## src/rtl/simbacore_csr_pkg.sv

```systemverilog
// Shared types and constants for the SimbaCore CSR front-end.
// Word indices, status bit positions, FSM states and config bundle.
package simbacore_csr_pkg;

    localparam int unsigned CFG_MODE_W = 2;
    localparam int unsigned CFG_DATA_W = 32;

    localparam int unsigned CSR_MODE   = 0;
    localparam int unsigned CSR_SEQLEN = 1;
    localparam int unsigned CSR_DMODEL = 2;
    localparam int unsigned CSR_DTRANK = 3;
    localparam int unsigned CSR_DINNER = 4;
    localparam int unsigned CSR_DFINAL = 5;

    localparam int unsigned RO_STATUS = 0;
    localparam int unsigned RO_CYCLES = 1;
    localparam int unsigned RO_LAUNCH = 2;
    localparam int unsigned RO_ERRCNT = 3;

    localparam int unsigned STAT_BUSY   = 0;
    localparam int unsigned STAT_ACTIVE = 1;
    localparam int unsigned STAT_ERR    = 2;

    typedef enum logic [1:0] {
        IDLE      = 2'd0,
        ISSUE     = 2'd1,
        WAIT_BUSY = 2'd2,
        RUN       = 2'd3
    } ctrl_state_e;

    typedef struct packed {
        logic [CFG_MODE_W-1:0] mode;
        logic [CFG_DATA_W-1:0] seq_len;
        logic [CFG_DATA_W-1:0] d_model;
        logic [CFG_DATA_W-1:0] dt_rank;
        logic [CFG_DATA_W-1:0] d_inner;
        logic [CFG_DATA_W-1:0] d_final;
    } cfg_t;

endpackage

```

## src/rtl/snax_simbacore_sat_counter.sv

```systemverilog
// Up-counter with synchronous clear and selectable saturate/wrap.
// Clear takes priority over enable.
module snax_simbacore_sat_counter #(
    parameter int unsigned Width = 32
) (
    input  logic             clk_i,
    input  logic             rst_i,
    input  logic             clr_i,
    input  logic             en_i,
    input  logic             sat_i,
    output logic [Width-1:0] cnt_o
);

    logic [Width-1:0] cnt_q;
    logic [Width-1:0] cnt_d;

    always_comb begin
        cnt_d = cnt_q;
        if (clr_i) begin
            cnt_d = '0;
        end else if (en_i && !(sat_i && (&cnt_q))) begin
            cnt_d = cnt_q + 1'b1;
        end
    end

    always_ff @(posedge clk_i or posedge rst_i) begin
        if (rst_i) begin
            cnt_q <= '0;
        end else begin
            cnt_q <= cnt_d;
        end
    end

    assign cnt_o = cnt_q;

endmodule

```

## src/rtl/snax_simbacore_csr_ctrl.sv

```systemverilog
// SimbaCore config front-end: latches and checks a CSR set, issues it
// to the core, tracks one run and reports status via RO CSRs.
module snax_simbacore_csr_ctrl
    import simbacore_csr_pkg::*;
#(
    parameter int unsigned RegRWCount   = 6,
    parameter int unsigned RegROCount   = 4,
    parameter int unsigned RegDataWidth = 32,
    parameter int unsigned ModeWidth    = 2,
    parameter int unsigned NumModes     = 3,
    parameter int unsigned StartTimeout = 16
) (
    input  logic                                 clk_i,
    input  logic                                 rst_i,
    input  logic [RegRWCount*RegDataWidth-1:0]   csr_reg_set_i,
    input  logic                                 csr_reg_set_valid_i,
    output logic                                 csr_reg_set_ready_o,
    output logic [RegROCount*RegDataWidth-1:0]   csr_reg_ro_set_o,
    output logic                                 cfg_valid_o,
    input  logic                                 cfg_ready_i,
    output logic [ModeWidth-1:0]                 cfg_mode_o,
    output logic [RegDataWidth-1:0]              cfg_seq_len_o,
    output logic [RegDataWidth-1:0]              cfg_d_model_o,
    output logic [RegDataWidth-1:0]              cfg_dt_rank_o,
    output logic [RegDataWidth-1:0]              cfg_d_inner_o,
    output logic [RegDataWidth-1:0]              cfg_d_final_o,
    input  logic                                 core_busy_i,
    output logic                                 done_o
);

    localparam int unsigned TimerWidth = $clog2(StartTimeout);
    localparam logic [TimerWidth-1:0] TimeoutLast = TimerWidth'(StartTimeout - 1);

    ctrl_state_e            state_q, state_d;
    cfg_t                   cfg_q, cfg_d;
    logic                   cfg_valid_q, cfg_valid_d;
    logic                   done_q, done_d;
    logic                   err_q, err_d;
    logic [TimerWidth-1:0]  timer_q, timer_d;

    logic                   set_ready;
    logic                   cyc_clr, cyc_en, launch_en, err_inc;
    logic [RegDataWidth-1:0] cycle_cnt, launch_cnt, err_cnt;

    logic [RegDataWidth-1:0] mode_w, seq_len_w, d_model_w;
    logic [RegDataWidth-1:0] dt_rank_w, d_inner_w, d_final_w;
    logic                    set_legal;

    assign mode_w    = csr_reg_set_i[CSR_MODE*RegDataWidth +: RegDataWidth];
    assign seq_len_w = csr_reg_set_i[CSR_SEQLEN*RegDataWidth +: RegDataWidth];
    assign d_model_w = csr_reg_set_i[CSR_DMODEL*RegDataWidth +: RegDataWidth];
    assign dt_rank_w = csr_reg_set_i[CSR_DTRANK*RegDataWidth +: RegDataWidth];
    assign d_inner_w = csr_reg_set_i[CSR_DINNER*RegDataWidth +: RegDataWidth];
    assign d_final_w = csr_reg_set_i[CSR_DFINAL*RegDataWidth +: RegDataWidth];

    // Full-word mode compare so out-of-range values never alias into the field
    assign set_legal = (mode_w < RegDataWidth'(NumModes)) && (seq_len_w != '0);

    always_comb begin
        state_d     = state_q;
        cfg_d       = cfg_q;
        cfg_valid_d = cfg_valid_q;
        done_d      = 1'b0;
        err_d       = err_q;
        timer_d     = timer_q;
        set_ready   = 1'b0;
        cyc_clr     = 1'b0;
        cyc_en      = 1'b0;
        launch_en   = 1'b0;
        err_inc     = 1'b0;
        unique case (state_q)
            IDLE: begin
                set_ready = 1'b1;
                if (csr_reg_set_valid_i) begin
                    if (set_legal) begin
                        cfg_d.mode    = mode_w[CFG_MODE_W-1:0];
                        cfg_d.seq_len = seq_len_w;
                        cfg_d.d_model = d_model_w;
                        cfg_d.dt_rank = dt_rank_w;
                        cfg_d.d_inner = d_inner_w;
                        cfg_d.d_final = d_final_w;
                        err_d         = 1'b0;
                        cfg_valid_d   = 1'b1;
                        state_d       = ISSUE;
                    end else begin
                        err_d   = 1'b1;
                        err_inc = 1'b1;
                    end
                end
            end
            ISSUE: begin
                if (cfg_ready_i) begin
                    cfg_valid_d = 1'b0;
                    launch_en   = 1'b1;
                    cyc_clr     = 1'b1;
                    timer_d     = '0;
                    state_d     = WAIT_BUSY;
                end
            end
            WAIT_BUSY: begin
                cyc_en = 1'b1;
                if (core_busy_i) begin
                    state_d = RUN;
                end else if (timer_q == TimeoutLast) begin
                    err_d   = 1'b1;
                    err_inc = 1'b1;
                    done_d  = 1'b1;
                    state_d = IDLE;
                end else begin
                    timer_d = timer_q + 1'b1;
                end
            end
            RUN: begin
                cyc_en = 1'b1;
                if (!core_busy_i) begin
                    done_d  = 1'b1;
                    state_d = IDLE;
                end
            end
            default: state_d = IDLE;
        endcase
    end

    always_ff @(posedge clk_i or posedge rst_i) begin
        if (rst_i) begin
            state_q     <= IDLE;
            cfg_q       <= '0;
            cfg_valid_q <= 1'b0;
            done_q      <= 1'b0;
            err_q       <= 1'b0;
            timer_q     <= '0;
        end else begin
            state_q     <= state_d;
            cfg_q       <= cfg_d;
            cfg_valid_q <= cfg_valid_d;
            done_q      <= done_d;
            err_q       <= err_d;
            timer_q     <= timer_d;
        end
    end

    snax_simbacore_sat_counter #(.Width(RegDataWidth)) u_cycle_cnt (
        .clk_i (clk_i),
        .rst_i (rst_i),
        .clr_i (cyc_clr),
        .en_i  (cyc_en),
        .sat_i (1'b1),
        .cnt_o (cycle_cnt)
    );

    snax_simbacore_sat_counter #(.Width(RegDataWidth)) u_launch_cnt (
        .clk_i (clk_i),
        .rst_i (rst_i),
        .clr_i (1'b0),
        .en_i  (launch_en),
        .sat_i (1'b0),
        .cnt_o (launch_cnt)
    );

    snax_simbacore_sat_counter #(.Width(RegDataWidth)) u_err_cnt (
        .clk_i (clk_i),
        .rst_i (rst_i),
        .clr_i (1'b0),
        .en_i  (err_inc),
        .sat_i (1'b1),
        .cnt_o (err_cnt)
    );

    always_comb begin
        csr_reg_ro_set_o = '0;
        csr_reg_ro_set_o[RO_STATUS*RegDataWidth + STAT_BUSY]   = core_busy_i;
        csr_reg_ro_set_o[RO_STATUS*RegDataWidth + STAT_ACTIVE] = (state_q != IDLE);
        csr_reg_ro_set_o[RO_STATUS*RegDataWidth + STAT_ERR]    = err_q;
        csr_reg_ro_set_o[RO_CYCLES*RegDataWidth +: RegDataWidth] = cycle_cnt;
        csr_reg_ro_set_o[RO_LAUNCH*RegDataWidth +: RegDataWidth] = launch_cnt;
        csr_reg_ro_set_o[RO_ERRCNT*RegDataWidth +: RegDataWidth] = err_cnt;
    end

    assign csr_reg_set_ready_o = set_ready;
    assign cfg_valid_o   = cfg_valid_q;
    assign cfg_mode_o    = ModeWidth'(cfg_q.mode);
    assign cfg_seq_len_o = cfg_q.seq_len;
    assign cfg_d_model_o = cfg_q.d_model;
    assign cfg_dt_rank_o = cfg_q.dt_rank;
    assign cfg_d_inner_o = cfg_q.d_inner;
    assign cfg_d_final_o = cfg_q.d_final;
    assign done_o        = done_q;

endmodule

```

## config.mk

```make
export PLATFORM = ihp-sg13g2
export DESIGN_NAME = snax_simbacore_csr_ctrl
export DESIGN_NICKNAME = d
export VERILOG_FILES = /design/src/rtl/simbacore_csr_pkg.sv /design/src/rtl/snax_simbacore_sat_counter.sv /design/src/rtl/snax_simbacore_csr_ctrl.sv
export SDC_FILE = /design/constraint.sdc
export NUM_CORES = 1
export LEC_CHECK = 0
export BUFFER_PORTS_ARGS = -buffer_cell sg13g2_buf_2
export CAP_MARGIN = 20
export CORE_MARGIN = 18
export CORE_UTILIZATION = 40
export CTS_CLUSTER_DIAMETER = 50
export DETAILED_ROUTE_END_ITERATION = 7
export GPL_TIMING_DRIVEN = 0
export PLACE_DENSITY_LB_ADDON = 0.2
export SLEW_MARGIN = 40
export SYNTH_ARGS = -nofsm -noshare
export SYNTH_HDL_FRONTEND = slang
export SYNTH_HIERARCHICAL = 1
export SYNTH_SLANG_ARGS = --single-unit
```

## constraint.sdc

```tcl
create_clock -name clk_i -period 8.5 [get_ports clk_i]
set_input_delay 0.85 -clock clk_i [delete_from_list [all_inputs] [get_ports clk_i]]
set_output_delay 0.85 -clock clk_i [all_outputs]
set_load 0.1 [all_outputs]
```

==> flow_summary.toml, run 1 <==
[run_status]
status = "completed"

[layout]
seq_area_um2 = 13100
drive_gt1_frac = 0.340
multi_input_area_um2 = 8000
final_cell_mix = "460 x buf_2, 267 x dfrbpq_1, 192 x mux2_1"
final_common_cell = "buf_2"
nNetsFinal = 1848
syn_to_final_growth_pct = 34.8
n_fill_cell = 2960
antenna_cells = 0

[clocking]
cts_tree = "done"
cts-resized-gates = 0
cts_setup_buffers = 0
clk_pin_slew_worst_paths_ns = 0.03
cts_num_sinks = 267
clk_path_buf_depth = 3
clkLatencyLatePin_ns = 0.32
clock_tree.root_cell = "buf_8"
cts_hold_buf = 0
cts_buffers = 54
htree_num_levels = 3

[placement]
port_buffers = 460
gp_congestion = 0.640
hpwlAfterDp_um = 46600

[synth]
synth.area.top_cells = "dfrbpq_1 58%, mux2_1 16%, buf_16 2.4%"
ys_ff_latch = 267
yosysTopAreaCellShare = 0.585
netlist_area_um2 = 22400
synth_top_area_cell = "dfrbpq_1"
yosysSeqAreaShare = 0.585
syn_inst = 1022
synth_warnings = 6
syn_area_per_cell_um2 = 21.9
ys_types = 33

[drt]
detail-route-antenna-nets = 0
dr.pass1.iters = 5
routed_wl_um = 56700
wire_per_inst_um = 33.8
drt_iter0_drc = 544
viasPerCell = 5.82
routed-via-count = 9772
drc = 0

[global_route]
grt_pass1_wl_um = 81500
overflow = 0
grt_max_degree = 11
grt_pass1_vias = 10649
grt_use_total = 0.0965
antenna_found_initial = 0

[sta]
maxSlewViolCount = 0
worst_pin_slew_ns = 0.718
rsz0062_at_grt = "false"
timing.setup.tns_ns = 0
finalCriticalPeriod_ns = 3.02
min_period_over_period = 0.355
slew_headroom = 0.714
setup_viol = 0
fmax_ghz = 0.331
skew_ns = 0.00747
fanout_violations = 0
hold_viol_final = 0

[die]
core_um2 = 55300
dieArea_um2 = 74200
die_x_um = 272
start_util = 0.404
num_io_pins = 490
rows = 62
dieHeight_um = 272
tapCellCount = 0

[worst_setup_path]
path_cells = "buf_2, nor4_1, nand4_1, or2_1, a21o_1, a21oi_1, nand2_1, or4_1, nor4_2, nand4_1, mux2_1"
cp_top_family = "simple AND/OR/NAND/NOR gates"
cp_common_cell = "nand4_1"
worstPathArrival_ns = 3.22
critPathMaxFanout = 6
path_buf_inv = 1
critPathMaxStageDelay_ns = 0.32
end_kind = "flip-flop"
worstSetupPathType = "input port to flip-flop"
slowest_stage = "nor4_1"
cp_data_required_time_ns = 8.70
start_kind = "input port"

[power]
ir_drop_uv = 2150
p_leak_uw = 1.80
power_density_nw_per_um2 = 116
power_uw = 3500

[min_path]
hold_path_class = "flip-flop to flip-flop"

[run]
drv_cap = 0
[metrics by stage]
step	util	setup WS [ns]	area [µm²]	hold WS (ns)	std cells
after floorplan	-	4.54	22700	0.264	1066
after global placement	0.485	3.14	26900	0.278	1526
after detailed placement	0.494	5.05	27400	0.284	1595
after CTS	0.545	5.40	30100	0.292	1679
after global routing	0.545	5.26	30100	0.310	1679
final	0.545	5.48	30100	0.287	1679
[layer usage]
metal / vias to the layer above / global-route usage / routed length (µm)
Metal5: - / 0 / 0
Metal4: 0 / 0.000637 / 886
Metal3: 134 / 0.166 / 26700
Metal2: 4560 / 0.225 / 29100
Metal1: 5078 / - / -
[kinds of logic after synthesis]
logic type / Yosys count / synth area share
other: 2 / 0.000649
XOR/XNOR: 23 / 0.0149
multiplexers: 192 / 0.156
AO/OA/AOI/OAI: 86 / 0.0374
buffers and inverters: 112 / 0.0566
AND/OR/NAND/NOR: 340 / 0.150
flip-flops: 267 / 0.585
[final cells by class]
| cell class | instances | area share |
|---|---|---|
| Timing Repair Buffer | 529 | 0.155 |
| Multi-Input combinational cell | 641 | 0.265 |
| Buffer | 66 | 0.0336 |
| Clock inverter | 19 | 0.00427 |
| Sequential cell | 267 | 0.434 |
| Clock buffer | 65 | 0.0884 |
| Tie cell | 46 | 0.0111 |
| Inverter | 46 | 0.00831 |
[cell usage after synthesis]
cell and instances:
nand2_1 33, inv_1 46, or3_1 6, nor4_2 10
and4_1 11, or4_1 6, buf_8 3, a21oi_1 49
nor4_1 24, nand3b_1 7, nor2_1 72, and3_1 9
a21o_1 5, xnor2_1 18, mux2_1 192, nand3_1 37
or3_2 6, tiehi 1, xor2_1 5, o21ai_1 25
or2_1 1, nand2b_1 1, dfrbpq_1 267, buf_1 47
nor2b_1 31, buf_4 4, buf_16 12, a221oi_1 7
tielo 1, nor3_1 30, and2_1 16, nand4_1 39
nor3_2 1
[worst register-to-register path, delay by kind of cell, from the launching register on]
family | cells | stage delay (ns)
mux | 1 | 0.21
flops | 1 | 0.21
simple gates | 2 | 0.46
buf+inv | 6 | 1.35
[state kept, by name (all words and copies together) (netlist names), 2 cells and up]
name and count:
timer_q 4, u_cycle_cnt/cnt_o 32, cfg_d_model_o 32, cfg_d_final_o 32, cfg_seq_len_o 32, state_q 2
cfg_d_inner_o 32, u_launch_cnt/cnt_o 32, u_err_cnt/cnt_o 32, cfg_mode_o 2, cfg_dt_rank_o 32
[power breakdown]
part / internal (µW) / switching (µW) / total, µW
registers: 1750 / 24.0 / 1770
logic: 74.6 / 214 / 288
clock network: 1000 / 436 / 1440
[path summary, 6_finish.rpt]
path                            slack (ns)                  end         startpoint  cells past startpoint
worst max-delay path                  5.48  u_err_cnt/cnt_o[29]  csr_reg_set_i[48]                     11
worst min-delay path                  0.29                err_q              err_q                      2
worst max register to register        6.15    cfg_d_inner_o[17]         state_q[1]                      9
worst min register to register        0.29                err_q              err_q                      2
max in group asynchronous             6.70    cfg_seq_len_o[15]              rst_i                      6
min in group asynchronous             0.96  u_err_cnt/cnt_o[20]              rst_i                      3
Note: power is estimated with default switching activity, not from simulation.
==> inputs of run 2 (changes only) <==
- clock period: 8.5 -> 2.55 ns (I/O delays scaled with it)
==> flow_summary.toml, run 2 (same netlist as run 1, synthesis figures left out) <==
[run_status]
status = "completed"

[drt]
wl_metal2_um = 29500
dr.pass1.iters = 5
wire_per_inst_um = 34.2
detail-route-antenna-nets = 0
wl_metal3_um = 27300
routed_wl_um = 57500
viasPerCell = 5.83
dr.max_layer_used = "Metal5"
drc = 0
drt_iter0_drc = 487
routed-via-count = 9788
wl_metal4_um = 603

[sta]
finalCriticalPeriod_ns = 2.32
min_period_over_period = 0.908
rsz0062_at_grt = "false"
skew_ns = 0.0104
fanout_violations = 0
hold_ws_ns = 0.127
hold_viol_final = 0
worst_pin_slew_ns = 0.687
setup_viol = 0
maxSlewViolCount = 0
fmax_ghz = 0.432
slew_headroom = 0.726

[worst_setup_path]
start_kind = "flip-flop"
slowest_stage = "buf_1"
path_cells = "buf_1, nor2_1, and4_1, buf_8, buf_16, buf_1, buf_16, buf_1, mux2_1"
path_buf_inv = 6
cp_top_family = "buffers and inverters"
cp_common_cell = "buf_1"
cp_data_required_time_ns = 2.74
worstSetupPathType = "flip-flop to flip-flop"
worstPathArrival_ns = 2.51
critPathMaxStageDelay_ns = 0.52
end_kind = "flip-flop"
timing.rr.start = "state_q[1]"
crit_start = "state_q[1]"
critPathMaxFanout = 8

[layout]
multi_input_area_um2 = 8010
final_common_cell = "buf_2"
seq_area_um2 = 13100
drive_gt1_frac = 0.341
n_fill_cell = 2947
final_cell_mix = "460 x buf_2, 267 x dfrbpq_1, 192 x mux2_1"
nNetsFinal = 1846
syn_to_final_growth_pct = 34.8
antenna_cells = 0
postLayoutCoreUtil = 0.545
design_area_um2 = 30100

[clocking]
cts_buffers = 53
clkLatencyLatePin_ns = 0.32
cts_hold_buf = 0
clk_pin_slew_worst_paths_ns = 0.03
cts_setup_buffers = 0
cts-resized-gates = 0
htree_num_levels = 3
cts_num_sinks = 267
cts_tree = "done"
clk_path_buf_depth = 3
clock_tree.root_cell = "buf_8"

[die]
num_io_pins = 490
tapCellCount = 0
dieHeight_um = 272
dieArea_um2 = 74200
core_um2 = 55300
rows = 62
start_util = 0.404
die_x_um = 272

[run]
drv_cap = 0

[power]
p_leak_uw = 1.81
swShare = 0.193
seqPwrFrac = 0.507
ir_drop_uv = 7570
p_comb_frac = 0.082
p_int_uw = 9400
power.switching_uw = 2250
power_density_nw_per_um2 = 387
p_clk_frac = 0.410

[global_route]
overflow = 0
grt_pass1_vias = 10645
grt_use_total = 0.0978
grt_pass1_wl_um = 82600
grt_max_degree = 11
antenna_found_initial = 0

[placement]
hpwlAfterDp_um = 46800
port_buffers = 460
place_area_um2 = 27300
gp_congestion = 0.646

[min_path]
hold_path_class = "input port to flip-flop"
hp-start = "csr_reg_set_i[166]"
## run 2: layout make-up
class,instances,share of cell area
Sequential cell,267,0.434
Multi-Input combinational cell,641,0.266
Timing Repair Buffer,528,0.155
Clock buffer,65,0.0877
Buffer,66,0.0337
Tie cell,46,0.0111
Inverter,46,0.00837
Clock inverter,19,0.00446
## run 2: per-stage QoR
stage | total power (µW) | worst slack (ns) | TNS, ns | cells
6_report | 11700 | 0.235 | 0 | 1678
5_1_grt | 11900 | 0.0363 | 0 | 1678
4_1_cts | 11700 | 0.114 | 0 | 1678
3_5_place_dp | 6910 | -0.232 | -10.19 | 1594
3_3_place_gp | 6870 | -0.207 | -25.22 | 1526
2_1_floorplan | 6590 | 0.608 | 0 | 1066
## run 2: power groups by stage
stage | combinational (µW) | sequential (µW) | clock, µW
CTS | 956 | 5910 | 4830
global placement | 891 | 5980 | 0
floorplan | 396 | 6200 | 0
finish | 959 | 5910 | 4780
detailed placement | 951 | 5960 | 0
global route | 1030 | 5920 | 4990
## run 2: path summary, 6_finish.rpt
path | to | slack (ns) | depth (start not counted)
min in group asynchronous | u_launch_cnt/cnt_o[2] | 0.26 | 2
worst max-delay path | cfg_d_model_o[2] | 0.23 | 9
worst max register to register | cfg_d_model_o[2] | 0.23 | 9
max in group asynchronous | cfg_d_inner_o[9] | 1.23 | 6
worst min register to register | err_q | 0.29 | 2
worst min-delay path | cfg_d_final_o[6] | 0.13 | 2
## run 2: layer usage
layer / vias up / GRT usage
Metal5: - / 0
Metal4: 2 / 0.000463
Metal3: 118 / 0.170
Metal2: 4587 / 0.225
Metal1: 5081 / -
## run 2: worst register-to-register path, stage by stage (launching register included)
cell	delay (ns)
dfrbpq_1	0.19
buf_1	0.17
nor2_1	0.24
and4_1	0.23
buf_8	0.10
buf_16	0.07
buf_1	0.52
buf_16	0.22
buf_1	0.23
mux2_1	0.22
